==> config.mk <==
export PLATFORM = ihp-sg13g2
export DESIGN_NAME = spi_flash_reader
export DESIGN_NICKNAME = d
export VERILOG_FILES = /design/src/rtl/spi_flash_reader_pkg.sv /design/src/rtl/spi_flash_reader_sck_gen.sv /design/src/rtl/spi_flash_reader.sv
export SDC_FILE = /design/constraint.sdc
export NUM_CORES = 1
export LEC_CHECK = 0
export ABC_CLOCK_PERIOD_IN_PS = 2560
export BUFFER_PORTS_ARGS = -buffer_cell sg13g2_buf_1
export CAP_MARGIN = 10
export CORE_UTILIZATION = 30
export CTS_CLUSTER_DIAMETER = 80
export DETAILED_ROUTE_END_ITERATION = 6
export MAX_ROUTING_LAYER = Metal4
export PLACE_DENSITY = 0.49
export SYNTH_ARGS = -nofsm -noshare
export SYNTH_HDL_FRONTEND = slang
export SYNTH_SLANG_ARGS = --single-unit
export TNS_END_PERCENT = 5
==> constraint.sdc <==
create_clock -name clk -period 2.56 [get_ports clk]
set_clock_uncertainty 0.2 [all_clocks]
set_input_delay 0.128 -clock clk [delete_from_list [all_inputs] [get_ports clk]]
set_output_delay 0.128 -clock clk [all_outputs]
set_load 0.01 [all_outputs]
==> src/rtl/spi_flash_reader_pkg.sv <==
// Shared serial-flash definitions: opcodes, frame sizes and the reader FSM state encoding.
package spi_flash_reader_pkg;

    localparam logic [7:0] CMD_READ  = 8'h03;
    localparam logic [7:0] CMD_RDID  = 8'h9F;
    localparam int         CMD_BITS  = 8;
    localparam int         ADDR_BITS = 24;
    localparam int         HDR_BITS  = CMD_BITS + ADDR_BITS;

    typedef enum logic [2:0] {
        ST_IDLE     = 3'd0,
        ST_CS_SETUP = 3'd1,
        ST_CMD      = 3'd2,
        ST_ADDR     = 3'd3,
        ST_DATA     = 3'd4,
        ST_CS_HOLD  = 3'd5
    } rd_state_e;

    function automatic logic is_shifting(rd_state_e s);
        return (s == ST_CMD) || (s == ST_ADDR) || (s == ST_DATA);
    endfunction

endpackage

==> src/rtl/spi_flash_reader_sck_gen.sv <==
// Mode-0 SPI clock generator: half-period tick every CLK_DIV clk, SPICLK register and edge strobes.
module spi_sck_gen #(
    parameter int CLK_DIV = 2
) (
    input  logic clk,
    input  logic reset_n,
    input  logic clear_i,
    input  logic run_i,
    output logic tick_o,
    output logic rise_o,
    output logic fall_o,
    output logic sck_o
);

    localparam int               DIV_W      = (CLK_DIV > 1) ? $clog2(CLK_DIV) : 1;
    localparam logic [DIV_W-1:0] DIV_RELOAD = DIV_W'(CLK_DIV - 1);

    logic [DIV_W-1:0] div_cnt_q, div_cnt_d;
    logic             sck_q, sck_d;

    always_comb begin
        tick_o    = (div_cnt_q == '0);
        div_cnt_d = div_cnt_q - DIV_W'(1);
        // clear realigns the half-period to the start of a new frame
        if (clear_i || tick_o) begin
            div_cnt_d = DIV_RELOAD;
        end
        rise_o = run_i && tick_o && !sck_q;
        fall_o = run_i && tick_o && sck_q;
        sck_d  = sck_q ^ (run_i && tick_o);
    end

    always_ff @(posedge clk or negedge reset_n) begin
        if (!reset_n) begin
            div_cnt_q <= '0;
            sck_q     <= 1'b0;
        end else begin
            div_cnt_q <= div_cnt_d;
            sck_q     <= sck_d;
        end
    end

    assign sck_o = sck_q;

endmodule

==> src/rtl/spi_flash_reader.sv <==
// Serial-flash READ (0x03 + 24-bit address) controller streaming back len bytes.
// state     | meaning
// IDLE      | CS high, waiting for start
// CS_SETUP  | CS low, SPICLK low one half-period, opcode MSB on MOSI
// CMD       | 8 SPICLK pulses shifting the opcode
// ADDR      | 24 SPICLK pulses shifting the address
// DATA      | 8*len pulses receiving bytes, one rd_valid per byte
// CS_HOLD   | SPICLK low one half-period, then CS high and done
module spi_flash_reader
    import spi_flash_reader_pkg::*;
#(
    parameter int CLK_DIV = 2,
    parameter int LEN_W   = 8
) (
    input  logic             clk,
    input  logic             reset_n,
    input  logic             start,
    input  logic [23:0]      addr,
    input  logic [LEN_W-1:0] len,
    input  logic             SPIMISO,
    output logic             SPICLK,
    output logic             SPIMOSI,
    output logic             chip_select,
    output logic [7:0]       rd_data,
    output logic             rd_valid,
    output logic             busy,
    output logic             done
);

    localparam int CNT_W = LEN_W + 6;

    logic [1:0]          rst_sync_q;
    logic                rst_int_n;
    rd_state_e           state_q, state_d;
    logic [CNT_W-1:0]    rem_q, rem_d;
    logic [LEN_W-1:0]    len_q, len_d;
    logic [HDR_BITS-1:0] shift_out_q, shift_out_d;
    logic [7:0]          shift_in_q, shift_in_d;
    logic [7:0]          rd_data_q, rd_data_d;
    logic                rd_valid_q, rd_valid_d;
    logic                cs_q, cs_d;
    logic                busy_q, busy_d;
    logic                done_q, done_d;
    logic                sck_clear, sck_tick, sck_rise, sck_fall;
    logic [CNT_W-1:0]    data_bits;

    always_ff @(posedge clk or negedge reset_n) begin
        if (!reset_n) begin
            rst_sync_q <= 2'b00;
        end else begin
            rst_sync_q <= {rst_sync_q[0], 1'b1};
        end
    end

    assign rst_int_n = rst_sync_q[1];

    spi_sck_gen #(
        .CLK_DIV (CLK_DIV)
    ) u_sck_gen (
        .clk     (clk),
        .reset_n (rst_int_n),
        .clear_i (sck_clear),
        .run_i   (is_shifting(state_q)),
        .tick_o  (sck_tick),
        .rise_o  (sck_rise),
        .fall_o  (sck_fall),
        .sck_o   (SPICLK)
    );

    // rem_q counts SPICLK rising edges still to come in the frame
    assign data_bits = CNT_W'({len_q, 3'b000});

    always_comb begin
        state_d     = state_q;
        rem_d       = rem_q;
        len_d       = len_q;
        shift_out_d = shift_out_q;
        shift_in_d  = shift_in_q;
        rd_data_d   = rd_data_q;
        rd_valid_d  = 1'b0;
        cs_d        = cs_q;
        busy_d      = busy_q;
        done_d      = 1'b0;
        sck_clear   = 1'b0;

        if (sck_rise) begin
            shift_in_d = {shift_in_q[6:0], SPIMISO};
            rem_d      = rem_q - CNT_W'(1);
        end
        if (sck_fall) begin
            shift_out_d = {shift_out_q[HDR_BITS-2:0], 1'b0};
        end

        unique case (state_q)
            ST_IDLE: begin
                if (start && !done_q) begin
                    if (len == '0) begin
                        done_d = 1'b1;
                    end else begin
                        len_d       = len;
                        rem_d       = CNT_W'(HDR_BITS) + CNT_W'({len, 3'b000});
                        shift_out_d = {CMD_READ, addr};
                        cs_d        = 1'b0;
                        busy_d      = 1'b1;
                        sck_clear   = 1'b1;
                        state_d     = ST_CS_SETUP;
                    end
                end
            end
            ST_CS_SETUP: begin
                if (sck_tick) begin
                    state_d = ST_CMD;
                end
            end
            ST_CMD: begin
                if (sck_rise && (rem_q == data_bits + CNT_W'(ADDR_BITS + 1))) begin
                    state_d = ST_ADDR;
                end
            end
            ST_ADDR: begin
                if (sck_rise && (rem_q == data_bits + CNT_W'(1))) begin
                    state_d = ST_DATA;
                end
            end
            ST_DATA: begin
                if (sck_rise && (rem_q[2:0] == 3'd1)) begin
                    rd_data_d  = {shift_in_q[6:0], SPIMISO};
                    rd_valid_d = 1'b1;
                end
                if (sck_fall && (rem_q == '0)) begin
                    state_d = ST_CS_HOLD;
                end
            end
            ST_CS_HOLD: begin
                if (sck_tick) begin
                    cs_d    = 1'b1;
                    busy_d  = 1'b0;
                    done_d  = 1'b1;
                    state_d = ST_IDLE;
                end
            end
            default: begin
                state_d = ST_IDLE;
            end
        endcase
    end

    always_ff @(posedge clk or negedge rst_int_n) begin
        if (!rst_int_n) begin
            state_q     <= ST_IDLE;
            rem_q       <= '0;
            len_q       <= '0;
            shift_out_q <= '0;
            shift_in_q  <= '0;
            rd_data_q   <= '0;
            rd_valid_q  <= 1'b0;
            cs_q        <= 1'b1;
            busy_q      <= 1'b0;
            done_q      <= 1'b0;
        end else begin
            state_q     <= state_d;
            rem_q       <= rem_d;
            len_q       <= len_d;
            shift_out_q <= shift_out_d;
            shift_in_q  <= shift_in_d;
            rd_data_q   <= rd_data_d;
            rd_valid_q  <= rd_valid_d;
            cs_q        <= cs_d;
            busy_q      <= busy_d;
            done_q      <= done_d;
        end
    end

    assign SPIMOSI     = shift_out_q[HDR_BITS-1];
    assign chip_select = cs_q;
    assign rd_data     = rd_data_q;
    assign rd_valid    = rd_valid_q;
    assign busy        = busy_q;
    assign done        = done_q;

endmodule

Word-level counts from Yosys, hierarchy flattened
Index checks and enable logic that the tools add are counted.

word-level totals
  RAM bits = 0
  memory bits (read-only) = 0
  bits in latches = 0
  output and inout bits = 14
  register bits = 80
  memories kept = 0

cells by class
  divide/modulo/power cells = 0
  mux-type cells = 34
  $add $sub $neg = 5
  $lt $le $gt $ge = 0
  reduce and logical (&&, ||, !) cells = 21
  multiply operators = 0
  shifts and indexed selects = 0
  bitwise gates (word level) = 3
  equality and inequality tests = 15

operator list
  kind                     count
  $mux W32                 4
  $mux W14                 4
  $eq A14 B12 Y1           2
  $mux W3                  7
  $pmux W3 S6              1
  $mux W1                  15
  $logic_not A14 Y1        1
  $sub A14 B1 Y14 const B  1
  $add A11 B1 Y12 const B  1
  $add A11 B5 Y12 const B  1
  $add A6 B11 Y12 const A  1
  $logic_and A1 B1 Y1      8
  $logic_not A8 Y1         1
  $ne A2 B2 Y1 const B     4
  $reduce_and A7 Y1        1
  $eq A3 B1 Y1 const B     2
  $eq A3 B2 Y1 const B     2
  $eq A3 B3 Y1 const B     2
  $ne A2 B1 Y1 const B     3
  $pmux W1 S2              3
  $reduce_and A4 Y1        1
  $logic_not A3 Y1         1
  $logic_or A1 B1 Y1       3
  $reduce_and A3 Y1        1
  other kinds (6)          8

Longest topological paths before layout
Gate-level depths: netlist of the first run.

  depth in word-level cells = 9
  depth in mapped cells = 8
  depth with buffers taken out = 6

Hierarchy
A second synthesis of the first run with hierarchy kept.

second synthesis, totals
  cell total of the unflattened synthesis = 412
  area, all modules = 7266.2 um2

modules (own cells, without submodules)
  module            cells each  area each (um2)  sequential area each (um2)  times used
  spi_flash_reader  403         7104.7           3821.1                      1
  spi_sck_gen       9           161.5            98.0                        1

Worst setup path before layout of the first run
No wires, ideal clock.

  path kind = reg2reg
  from = reg state_q[1]
  to = reg rem_q[10]
  library setup time = 128 ps
  stages on the path, launching flop included = 7
  setup slack = 1179 ps
  required time = 2232 ps
  path buffers = 0
  arrival = 1053 ps
  clock period less this slack = 1381 ps
  cell sequence = dfrbpq_1 > nor2b_1 > a21oi_2 > nor4_2 > nand3b_1 > xor2_1 > o21ai_1

on the way
  cells in the longest elaborated chain, start to end = 9
  elaborated cells between the ends (all ways) = 12
  those cells by class = 3 x eq/ne; 4 x mux; 5 x reduce/logical

RTL lines
  item                              line                            source
  start, declared                   spi_flash_reader.sv:34          rd_state_e state_q, state_d;
  start signal, assigned            spi_flash_reader.sv:161         state_q <= state_d;
  $eq A3 B2 Y1                      spi_flash_reader_pkg.sv:20      return (s == ST_CMD) || (s == ST_ADDR) || (s == ST_DATA);
  $logic_or A1 B1 Y1 (2 in a row)   spi_flash_reader_pkg.sv:20
  $logic_and A1 B1 Y1 (2 in a row)  spi_flash_reader_sck_gen.sv:28  rise_o = run_i && tick_o && !sck_q;
  $mux W14                          spi_flash_reader.sv:86          if (sck_rise) begin
  $mux W14                          spi_flash_reader.sv:97          if (len == '0) begin
  $mux W14                          spi_flash_reader.sv:96          if (start && !done_q) begin
  $mux W14 *                        spi_flash_reader.sv:94          unique case (state_q)
  net rem_d[10]                     spi_flash_reader.sv:35          logic [CNT_W-1:0] rem_q, rem_d;
  end signal, assigned              spi_flash_reader.sv:162         rem_q <= rem_d;
  end, declared                     spi_flash_reader.sv:35

Mark *: on every way through the listed nets, which the timed path passes. The rest lies on a longest branch.
A chain may end at the register's enable or synchronous reset.

Final worst setup path of the first run
  from = reg state_q[2]
  to = reg shift_out_q[8]

on the way
  cells in the longest elaborated chain, start to end = 9
  elaborated cells between the ends (all ways) = 12
  those cells by class = 3 x eq/ne; 4 x mux; 5 x reduce/logical

RTL lines
  item                              line                            source
  $eq A3 B2 Y1                      spi_flash_reader_pkg.sv:20
  $logic_or A1 B1 Y1 (2 in a row)   spi_flash_reader_pkg.sv:20
  $logic_and A1 B1 Y1 (2 in a row)  spi_flash_reader_sck_gen.sv:29  fall_o = run_i && tick_o && sck_q;
  $mux W32                          spi_flash_reader.sv:90          if (sck_fall) begin
  $mux W32                          spi_flash_reader.sv:97
  $mux W32                          spi_flash_reader.sv:96
  $mux W32 *                        spi_flash_reader.sv:94
  end signal, assigned              spi_flash_reader.sv:164         shift_out_q <= shift_out_d;
  end, declared                     spi_flash_reader.sv:37          logic [HDR_BITS-1:0] shift_out_q, shift_out_d;

Mark *: on every way between the ends. The rest lies on a longest branch, timed or not.

==> results.txt, run 1 <==
Crit Path Category = flop to flop
RSZ-0062 raised after global routing = no
Rel. slew slack = 0.8190
Rows = 40
Gates resized, CTS repair = 0
Sum Neg Setup Slack = 0 ns
Setup Buffers After CTS = 0
Most frequent cells in the layout = 80 x dfrbpq_1, 79 x buf_1, 65 x mux2_1, 39 x nand2_1, 36 x dlygate4sd3_1
Latest clock arrival within the worst-skew pair = 0.30 ns
Hold depth = 4
Crit share post-route = 0.6907
Yosys reg bits = 80
Worst reg2reg endpoint = shift_out_q[8]
Worst Hold End = rem_q[3]
CTS tree = built
Mean Syn Cell Area = 20.04 um^2
Commonest non-fill, non-tap cell in the layout = dfrbpq_1
Die area = 35800 um^2
DIE HEIGHT = 189.2 um
Synth Net Count = 392
Synth-to-Final Area Change = 25.13%
Remaining DRCs = 0
First-pass GRT wire length = 20030 um
Total clock buffers created by CTS = 17
Pleak = 0.9515 uW
Clock sinks = 80
# nets final = 512
Final std cells w/o fill = 474
Final setup violation count = 0
Initial antenna violation count = 0
Largest net degree at the start of global routing = 17
Reg2Reg Setup Slack = 0.79 ns
First-pass iteration count of the detailed router = 4
DRT iter0 DRCs = 116
Hpwl dp = 9341 um
Critical R2R Launch = state_q[2]
CP Max Fanout = 8
Yosys cell types = 31
Detail Route Antenna Nets = 0
Worst Min Path Start = start
Via count = 2792
Drt total wl = 12480 um
Share of cells above drive strength 1 = 0.06118
Max-fanout violation count = 1
Port buffer count = 49
Post-Syn Instances = 356
Worst path cell trace = nor2b_1, a21oi_2, nor2_2, nand2_2, buf_1, buf_1, mux2_1, mux2_1
Critical Path Sink Type = flop
Top-area cell type share of the netlist area = 0.5494
Fill cells = 1443
Core area = 23220 um^2
Worst setup SP type = flop
Arrival @ worst endpoint = 1.74 ns
Number of max-cap violations = 0
Worst-Margin Slew = 0.4540 ns
WP data required = 2.53 ns
Syn Std Cell Area = 7134 um^2
Worst-path cell with the longest stage delay = dfrbpq_1
All-Layer GR Usage = 0.06797
YS warnings = 1
Synth area leader = dfrbpq_1
Maximum clock frequency = 565.6 MHz
Slew Limit Fails = 0
Crit-path leading delay family = buffers and inverters
Clk slew on worst S/H paths = 0.03 ns
Clk root buf = buf_8
Crit path largest cell delay = 0.26 ns
Peak supply drop = 5.159 mV
Endpoints failing hold = 0
Gpl congestion = 0.5946
Fin crit period = 1.768 ns
Main area contributors after synthesis = dfrbpq_1 55%, mux2_1 17%, nand2_1 4.0%
P per Cell Area = 587.1 nW/um^2
H-tree Lvls = 4
Vias per cell = 5.890
Status = complete, but fails checks
Drt wl/cell = 26.33 um
Starting Density = 0.3072
Tapcells = 0
Number of global-route vias before repair = 3112
Worst path bufs/invs = 2
CTS Buffer Depth = 2
Placed Instances = 421
ANT cells = 0
Die X = 189.2 um
Total gr overflow = 0
FF-to-FF path depth = 8
Failing checks = fanout limit
Seq/Total Area, Yosys = 0.5494
Tightest Hold Check Type = input pin to flop
Top-level I/O count = 50
[stage by stage]
step / instance area [um^2] / power, uW / worst slack (ns) / utilization / hold slack, ns
final: 8927 / 5241 / 0.7919 / 0.3844 / 0.02993
after global placement: 7590 / 3880 / 0.8307 / 0.3268 / -0.01334
after global routing: 8927 / 5509 / 0.6305 / 0.3844 / 0.03804
after detailed placement: 7590 / 3906 / 0.7864 / 0.3268 / -0.01441
after floorplan: 7134 / 3629 / 0.6578 / - / -0.01642
after CTS: 8927 / 5299 / 0.7569 / 0.3844 / 0.01374
[metal layers]
| metal | vias up | wire [um] | track usage | part of all wire |
|---|---|---|---|---|
| Metal1 | 1526 | - | - | - |
| Metal2 | 1247 | 6709 | 0.1172 | 0.54 |
| Metal3 | 19 | 5694 | 0.08237 | 0.46 |
| Metal4 | 0 | 78 | 0 | 0.0062 |
| Metal5 | - | 0 | - | 0 |
[synthesized netlist by cell type (all sizes together)]
| cell type | count |
|---|---|
| nor2b | 6 |
| a21oi | 14 |
| nand4 | 4 |
| a221oi | 1 |
| and4 | 2 |
| and3 | 2 |
| tiehi | 1 |
| xnor2 | 18 |
| buf | 15 |
| nor2 | 19 |
| a22oi | 6 |
| inv | 19 |
| nand2b | 1 |
| a21o | 4 |
| nor4 | 9 |
| xor2 | 11 |
| nor3 | 7 |
| nand2 | 40 |
| dfrbpq | 80 |
| o21ai | 16 |
| nand3 | 11 |
| nand3b | 2 |
| mux2 | 65 |
| and2 | 3 |
[registers in the layout, indices dropped and copies added (netlist names), 2 cells and up]
name and flops:
state_q 3, len_q 8, shift_out_q 32, shift_in_q 7
rst_sync_q 2, rem_q 14, rd_data 8
[where the power goes]
part           switching (uW)  internal, uW
Clock                     398           933
Sequential                240          2380
Combinational             557           735
Total                    1200          4040
[tightest hold or removal path: cells and delay by family]
family          cells  cell delay (ns)
simple gates        1             0.15
buf+inv             2             0.14
compound gates      1             0.06
[kinds of logic after synthesis]
| family | synth area share |
|---|---|
| AND/OR/NAND/NOR | 0.1358 |
| flip-flops | 0.5494 |
| multiplexers | 0.1653 |
| AO/OA/AOI/OAI | 0.05719 |
| buffers and inverters | 0.03230 |
| XOR/XNOR | 0.05900 |
| other | 0.001017 |
[worst max-delay path by stage]
stage | startpoint | to | slack, ns | cells past startpoint
after floorplan | rst_sync_q[1] | busy | 0.66 | 0
after global placement | state_q[1] | shift_out_q[5] | 0.83 | 8
after detailed placement | state_q[2] | shift_out_q[5] | 0.79 | 8
after CTS | state_q[2] | shift_out_q[5] | 0.76 | 8
after global routing | state_q[2] | rem_q[11] | 0.63 | 6
final | state_q[2] | shift_out_q[8] | 0.79 | 8
[what timing repair did]
item / 4_1_cts / 5_1_grt
setup endpoints to repair: 0 / 0
hold buffers: 36 / 0
endpoints found under the hold margin: 47 / 0
[final cells by class]
| cell class | count | area (um^2) | area share |
|---|---|---|---|
| Clock buffer | 17 | 749.3 | 0.08394 |
| Timing Repair Buffer | 116 | 1170 | 0.1311 |
| Tie cell | 1 | 7.258 | 0.0008130 |
| Inverter | 19 | 103.4 | 0.01159 |
| Multi-Input combinational cell | 241 | 2977 | 0.3335 |
| Sequential cell | 80 | 3919 | 0.4390 |
Power figures use the tool's default switching activity.
==> inputs of run 2 (changes only) <==
- ABC_CLOCK_PERIOD_IN_PS: 2560 -> 1800
- clock period: 2.56 -> 1.8 ns (I/O delays scaled with it)
==> results.txt, run 2 (synthesized netlist as in run 1, its figures left out) <==
Total Power = 7640 uW (was 5241 uW)
Sum Neg Setup Slack = 0 ns (unchanged)
Most frequent cells in the layout = 99 x buf_1, 79 x dfrbpq_1, 65 x mux2_1, 39 x nand2_1, 36 x dlygate4sd3_1 (was 80 x dfrbpq_1, 79 x buf_1, 65 x mux2_1, 39 x nand2_1, 36 x dlygate4sd3_1)
Final std cells w/o fill = 498 (was 474)
Port buffer count = 49 (unchanged)
Arrival @ worst endpoint = 1.58 ns (was 1.74 ns)
Detail Route Antenna Nets = 0 (unchanged)
Commonest non-fill, non-tap cell in the layout = buf_1 (was dfrbpq_1)
Die X = 189.2 um (unchanged)
Remaining DRCs = 0 (unchanged)
Reg2Reg Setup Slack = 0.21 ns (was 0.79 ns)
Worst path cell trace = dlygate4sd3_1, buf_1, nor4_1, nand2_1, nand2_1, buf_2, buf_1, mux2_1 (was nor2b_1, a21oi_2, nor2_2, nand2_2, buf_1, buf_1, mux2_1, mux2_1)
Starting Density = 0.3072 (unchanged)
Die area = 35800 um^2 (unchanged)
Total clock buffers created by CTS = 17 (unchanged)
P per Cell Area = 834.6 nW/um^2 (was 587.1 nW/um^2)
Placed Area = 7708 um^2 (was 7590 um^2)
Gpl congestion = 0.5980 (was 0.5946)
Crit-path leading delay family = buffers and inverters (unchanged)
Via count = 2885 (was 2792)
Failing checks = fanout limit (unchanged)
H-tree Lvls = 4 (unchanged)
Latest clock arrival within the worst-skew pair = 0.30 ns (about the same)
Worst-Margin Slew = 0.4333 ns (was 0.4540 ns)
Largest net degree at the start of global routing = 17 (unchanged)
CTS tree = built (unchanged)
Worst setup SP type = input pin (was flop)
Top-level I/O count = 50 (unchanged)
Worst setup path start = len[2] (was state_q[2])
Synth-to-Final Area Change = 28.31% (was 25.13%)
Worst reg2reg endpoint = shift_out_q[21] (was shift_out_q[8])
Clk slew on worst S/H paths = 0.03 ns (about the same)
ANT cells = 0 (unchanged)
Placed Instances = 430 (was 421)
Status = complete, but fails checks (unchanged)
CP endpoint = shift_out_q[17] (was shift_out_q[8])
Number of global-route vias before repair = 3183 (was 3112)
FF-to-FF path depth = 7 (was 8)
Hpwl dp = 9325 um (was 9341 um)
RSZ-0062 raised after global routing = no (unchanged)
Total gr overflow = 0 (unchanged)
DRT iter0 DRCs = 106 (was 116)
Drt total wl = 12560 um (was 12480 um)
Tapcells = 0 (unchanged)
# nets final = 521 (was 512)
Largest register by flop count = shift_out_q (unchanged)
Vias per cell = 5.793 (was 5.890)
Worst Min Path Start = shift_out_q[29] (was start)
Number of max-cap violations = 0 (unchanged)
Crit share post-route = 0.8911
Pleak = 0.9436 uW (was 0.9515 uW)
CP Max Fanout = 7 (was 8)
Critical R2R Launch = state_q[2] (unchanged)
Peak supply drop = 8.500 mV (was 5.159 mV)
Final setup violation count = 0 (unchanged)
Crit path largest cell delay = 0.35 ns (was 0.26 ns)
Crit Path Category = input pin to flop (was flop to flop)
First-pass GRT wire length = 20480 um (was 20030 um)
Slew Limit Fails = 0 (unchanged)
Gates resized, CTS repair = 0 (unchanged)
Worst-path cell with the longest stage delay = dlygate4sd3_1 (was dfrbpq_1)
Clock sinks = 80 (unchanged)
Maximum clock frequency = 623.4 MHz
Critical Path Sink Type = flop (unchanged)
Max-fanout violation count = 1 (unchanged)
Initial antenna violation count = 0 (unchanged)
WP data required = 1.78 ns (was 2.53 ns)
Share of cells above drive strength 1 = 0.06827 (was 0.06118)
WP depth = 8 (unchanged)
All-Layer GR Usage = 0.07016 (was 0.06797)
Rows = 40 (unchanged)
Core area = 23220 um^2 (unchanged)
Final WS setup = 0.1959 ns (was 0.7919 ns)
Max FFs per register = 32 (unchanged)
Drt wl/cell = 25.21 um (was 26.33 um)
Fin crit period = 1.604 ns
Endpoints failing hold = 0 (unchanged)
Rel. slew slack = 0.8272 (was 0.8190)
Dpl ws = 0.2142 ns (was 0.7864 ns)
Setup Buffers After CTS = 0 (unchanged)
Design Area, Final = 9154 um^2 (was 8927 um^2)
CTS Buffer Depth = 2 (unchanged)
Worst path bufs/invs = 4 (was 2)
Largest regs = shift_out_q (32), rem_q (14) (unchanged)
Tightest Hold Check Type = flop to flop (was input pin to flop)
Clk root buf = buf_8 (unchanged)
First-pass iteration count of the detailed router = 4 (unchanged)
DIE HEIGHT = 189.2 um (unchanged)
run 2: area by class of cell:
cell class,count,area (um^2)
inverter,19,103.4
timing repair buffer,125,1286
tie,1,7.258
fill,1423,14070
sequential,80,3921
clock buffer,32,858.2
multi-input combinational,241,2977
run 2: power breakdown:
part | internal, uW | switching [uW]
logic | 1070 | 809
registers | 3380 | 354
clock network | 1420 | 602
run 2: worst min-delay path by stage:
stage / cells after the start / slack [ns] / to
after floorplan: 0 / -0.02 / rst_sync_q[1]
after global placement: 0 / -0.01 / rst_sync_q[1]
after detailed placement: 0 / -0.008 / rst_sync_q[1]
after CTS: 2 / 0.09 / shift_out_q[30]
after global routing: 2 / 0.10 / shift_out_q[29]
final: 2 / 0.09 / shift_out_q[30]
run 2: routing by layer:
metal   share of wire  track usage  vias up  routed length (um)
Metal1              -            -     1566                   -
Metal2           0.55       0.1247     1296                6852
Metal3           0.45      0.08189       23                5618
Metal4         0.0068    0.0003747        0                  86
Metal5              0            -        -                   0
run 2: through the flow:
| step | hold WS, ns | util |
|---|---|---|
| final | 0.08777 | 0.3941 |
| after global routing | 0.1028 | 0.3941 |
| after CTS | 0.08645 | 0.3941 |
| after detailed placement | -0.008370 | 0.3319 |
| after global placement | -0.01399 | 0.3319 |
| after floorplan | -0.01643 | - |
run 2: what timing repair did:
item / in CTS / in global routing
endpoints found under the hold margin: 47 / 0
setup endpoints to repair: 0 / 0
hold buffers: 36 / 0
run 2: worst min-delay path, delay by kind of cell (launching register included):
family	cells	cell delay, ns
AOI/OAI and AO/OA	1	0.05
DFF	1	0.17
and+or+nand+nor	1	0.03
==> inputs of run 3 (changes only) <==
- CORE_UTILIZATION: 30 -> 58
- PLACE_DENSITY: 0.49 -> 0.84
==> results.txt, run 3 (synthesized netlist as in run 1, its figures left out) <==
Status = complete, but fails checks (unchanged)
Failing checks = fanout limit (unchanged)
Peak supply drop = 10.23 mV (was 8.500 mV)
# nets final = 531 (was 521)
Gpl congestion = 0.6099 (was 0.5980)
Worst-Margin Slew = 0.2996 ns (was 0.4333 ns)
Pleak = 0.2456 uW (was 0.9436 uW)
Max-fanout violation count = 1 (unchanged)
Vias per cell = 5.998 (was 5.793)
Latest clock arrival within the worst-skew pair = 0.34 ns (was 0.30 ns)
Reg2Reg Setup Slack = 0.09 ns (was 0.21 ns)
Synth-to-Final Area Change = 24.54% (was 28.31%)
Crit path largest cell delay = 0.39 ns (was 0.35 ns)
Worst path cell trace = dlygate4sd3_1, buf_1, nor4_1, nand2_2, nand2_1, buf_4, buf_1, o21ai_1, o21ai_1, dlygate4sd3_1 (was dlygate4sd3_1, buf_1, nor4_1, nand2_1, nand2_1, buf_2, buf_1, mux2_1)
Die area = 21290 um^2 (was 35800 um^2)
Max FFs per register = 32 (unchanged)
Clk slew on worst S/H paths = 0.03 ns (about the same)
Placed Area = 7659 um^2 (was 7708 um^2)
Critical R2R Launch = state_q[0] (was state_q[2])
CP Max Fanout = 8 (was 7)
Crit Path Category = input pin to flop (unchanged)
Fin crit period = 1.768 ns (was 1.604 ns)
Commonest non-fill, non-tap cell in the layout = buf_1 (unchanged)
Die X = 145.9 um (was 189.2 um)
Detail Route Antenna Nets = 0 (unchanged)
Number of global-route vias before repair = 3164 (was 3183)
P per Cell Area = 786.6 nW/um^2 (was 834.6 nW/um^2)
Final Util = 0.7604 (was 0.3941)
Worst setup SP type = input pin (unchanged)
Drt wl/cell = 25.07 um (was 25.21 um)
DIE HEIGHT = 145.9 um (was 189.2 um)
Clock sinks = 80 (unchanged)
Largest regs = shift_out_q (32), rem_q (14) (unchanged)
Via count = 3047 (was 2885)
Arrival @ worst endpoint = 1.79 ns (was 1.58 ns)
Total clock buffers created by CTS = 17 (unchanged)
First-pass GRT wire length = 20690 um (was 20480 um)
Most frequent cells in the layout = 109 x buf_1, 77 x dfrbpq_1, 65 x mux2_1, 38 x nand2_1, 38 x dlygate4sd3_1 (was 99 x buf_1, 79 x dfrbpq_1, 65 x mux2_1, 39 x nand2_1, 36 x dlygate4sd3_1)
H-tree Lvls = 4 (unchanged)
Largest register by flop count = shift_out_q (unchanged)
Initial antenna violation count = 0 (unchanged)
Port buffer count = 49 (unchanged)
Tightest Hold Check Type = input pin to async pin (was flop to flop)
Starting Density = 0.6106 (was 0.3072)
Drt total wl = 12740 um (was 12560 um)
Worst-path cell with the longest stage delay = dlygate4sd3_1 (unchanged)
Critical Path Sink Type = flop (unchanged)
CTS Buffer Depth = 2 (unchanged)
Number of max-cap violations = 0 (unchanged)
Endpoints failing hold = 0 (unchanged)
Tapcells = 0 (unchanged)
ANT cells = 0 (unchanged)
Slew Limit Fails = 0 (unchanged)
All-Layer GR Usage = 0.1189 (was 0.07016)
Worst reg2reg endpoint = rem_q[3] (was shift_out_q[21])
Fill cells = 457 (was 1423)
Top-level I/O count = 50 (unchanged)
Hpwl dp = 8824 um (was 9325 um)
Crit share post-route = 0.9820 (was 0.8911)
CTS tree = built (unchanged)
WP data required = 1.83 ns (was 1.78 ns)
Share of cells above drive strength 1 = 0.08071 (was 0.06827)
Total gr overflow = 0 (unchanged)
Rel. slew slack = 0.8805 (was 0.8272)
Design Area, Final = 8885 um^2 (was 9154 um^2)
Rows = 28 (was 40)
Maximum clock frequency = 565.7 MHz (was 623.4 MHz)
Core area = 11680 um^2 (was 23220 um^2)
Remaining DRCs = 0 (unchanged)
Clk root buf = buf_4 (was buf_8)
First-pass iteration count of the detailed router = 4 (unchanged)
Sum Neg Setup Slack = 0 ns (unchanged)
Final setup violation count = 0 (unchanged)
FF-to-FF path depth = 7 (unchanged)
Largest net degree at the start of global routing = 17 (unchanged)
DRT iter0 DRCs = 230 (was 106)
[run 3: worst max path at each step]
stage | cells past startpoint | to | start | slack [ns]
3_3_place_gp | 7 | shift_out_q[4] | state_q[1] | 0.27
6_report | 10 | rem_q[3] | len[2] | 0.03
3_5_place_dp | 7 | shift_out_q[8] | state_q[1] | 0.19
2_1_floorplan | 6 | rem_q[10] | state_q[1] | 0.42
4_1_cts | 8 | rem_q[3] | state_q[2] | 0.05
5_1_grt | 10 | rem_q[3] | len[2] | -0.02
[run 3: per-layer routing]
layer	vias up	wire length, um	GRT usage
Metal5	-	0	-
Metal2	1363	7315	0.2390
Metal3	95	4934	0.1171
Metal4	0	487	0.001082
Metal1	1589	-	-
[run 3: final cells by class]
class                      instances  area (um^2)  area share
clock buffer                      32        500.8     0.05636
tie                                1        7.258   0.0008168
multi-input combinational        241         3014      0.3392
sequential                        80         3925      0.4417
inverter                          19        103.4     0.01164
timing repair buffer             135         1335      0.1503
[run 3: per-stage QoR]
step / std cells / hold WS [ns] / total power (uW) / setup slack [ns]
2_1_floorplan: 356 / -0.01643 / 5156 / 0.4189
5_1_grt: 508 / 0.08785 / 7329 / -0.02343
4_1_cts: 499 / 0.09104 / 6904 / 0.05035
3_5_place_dp: 429 / -0.01586 / 5587 / 0.1867
3_3_place_gp: 429 / -0.01326 / 5461 / 0.2653
6_report: 508 / 0.09536 / 6989 / 0.03241
[run 3: power by group]
group,total (uW),switching [uW],internal (uW)
registers,3750,374,3380
clock network,1250,490,763
logic,1980,885,1100
[run 3: what timing repair did]
item | CTS | global route
resized for setup | 0 | 9
endpoints found under the setup margin | 0 | 2
hold endpoints to repair | 47 | 0
setup buffers | 0 | 9
hold buffers | 38 | 0
[run 3: worst max-delay path, delay by kind of cell]
kind | cells | cell delay, ns
buffers and inverters | 5 | 1.11
and+or+nand+nor | 3 | 0.44
AOI/OAI and AO/OA | 2 | 0.15
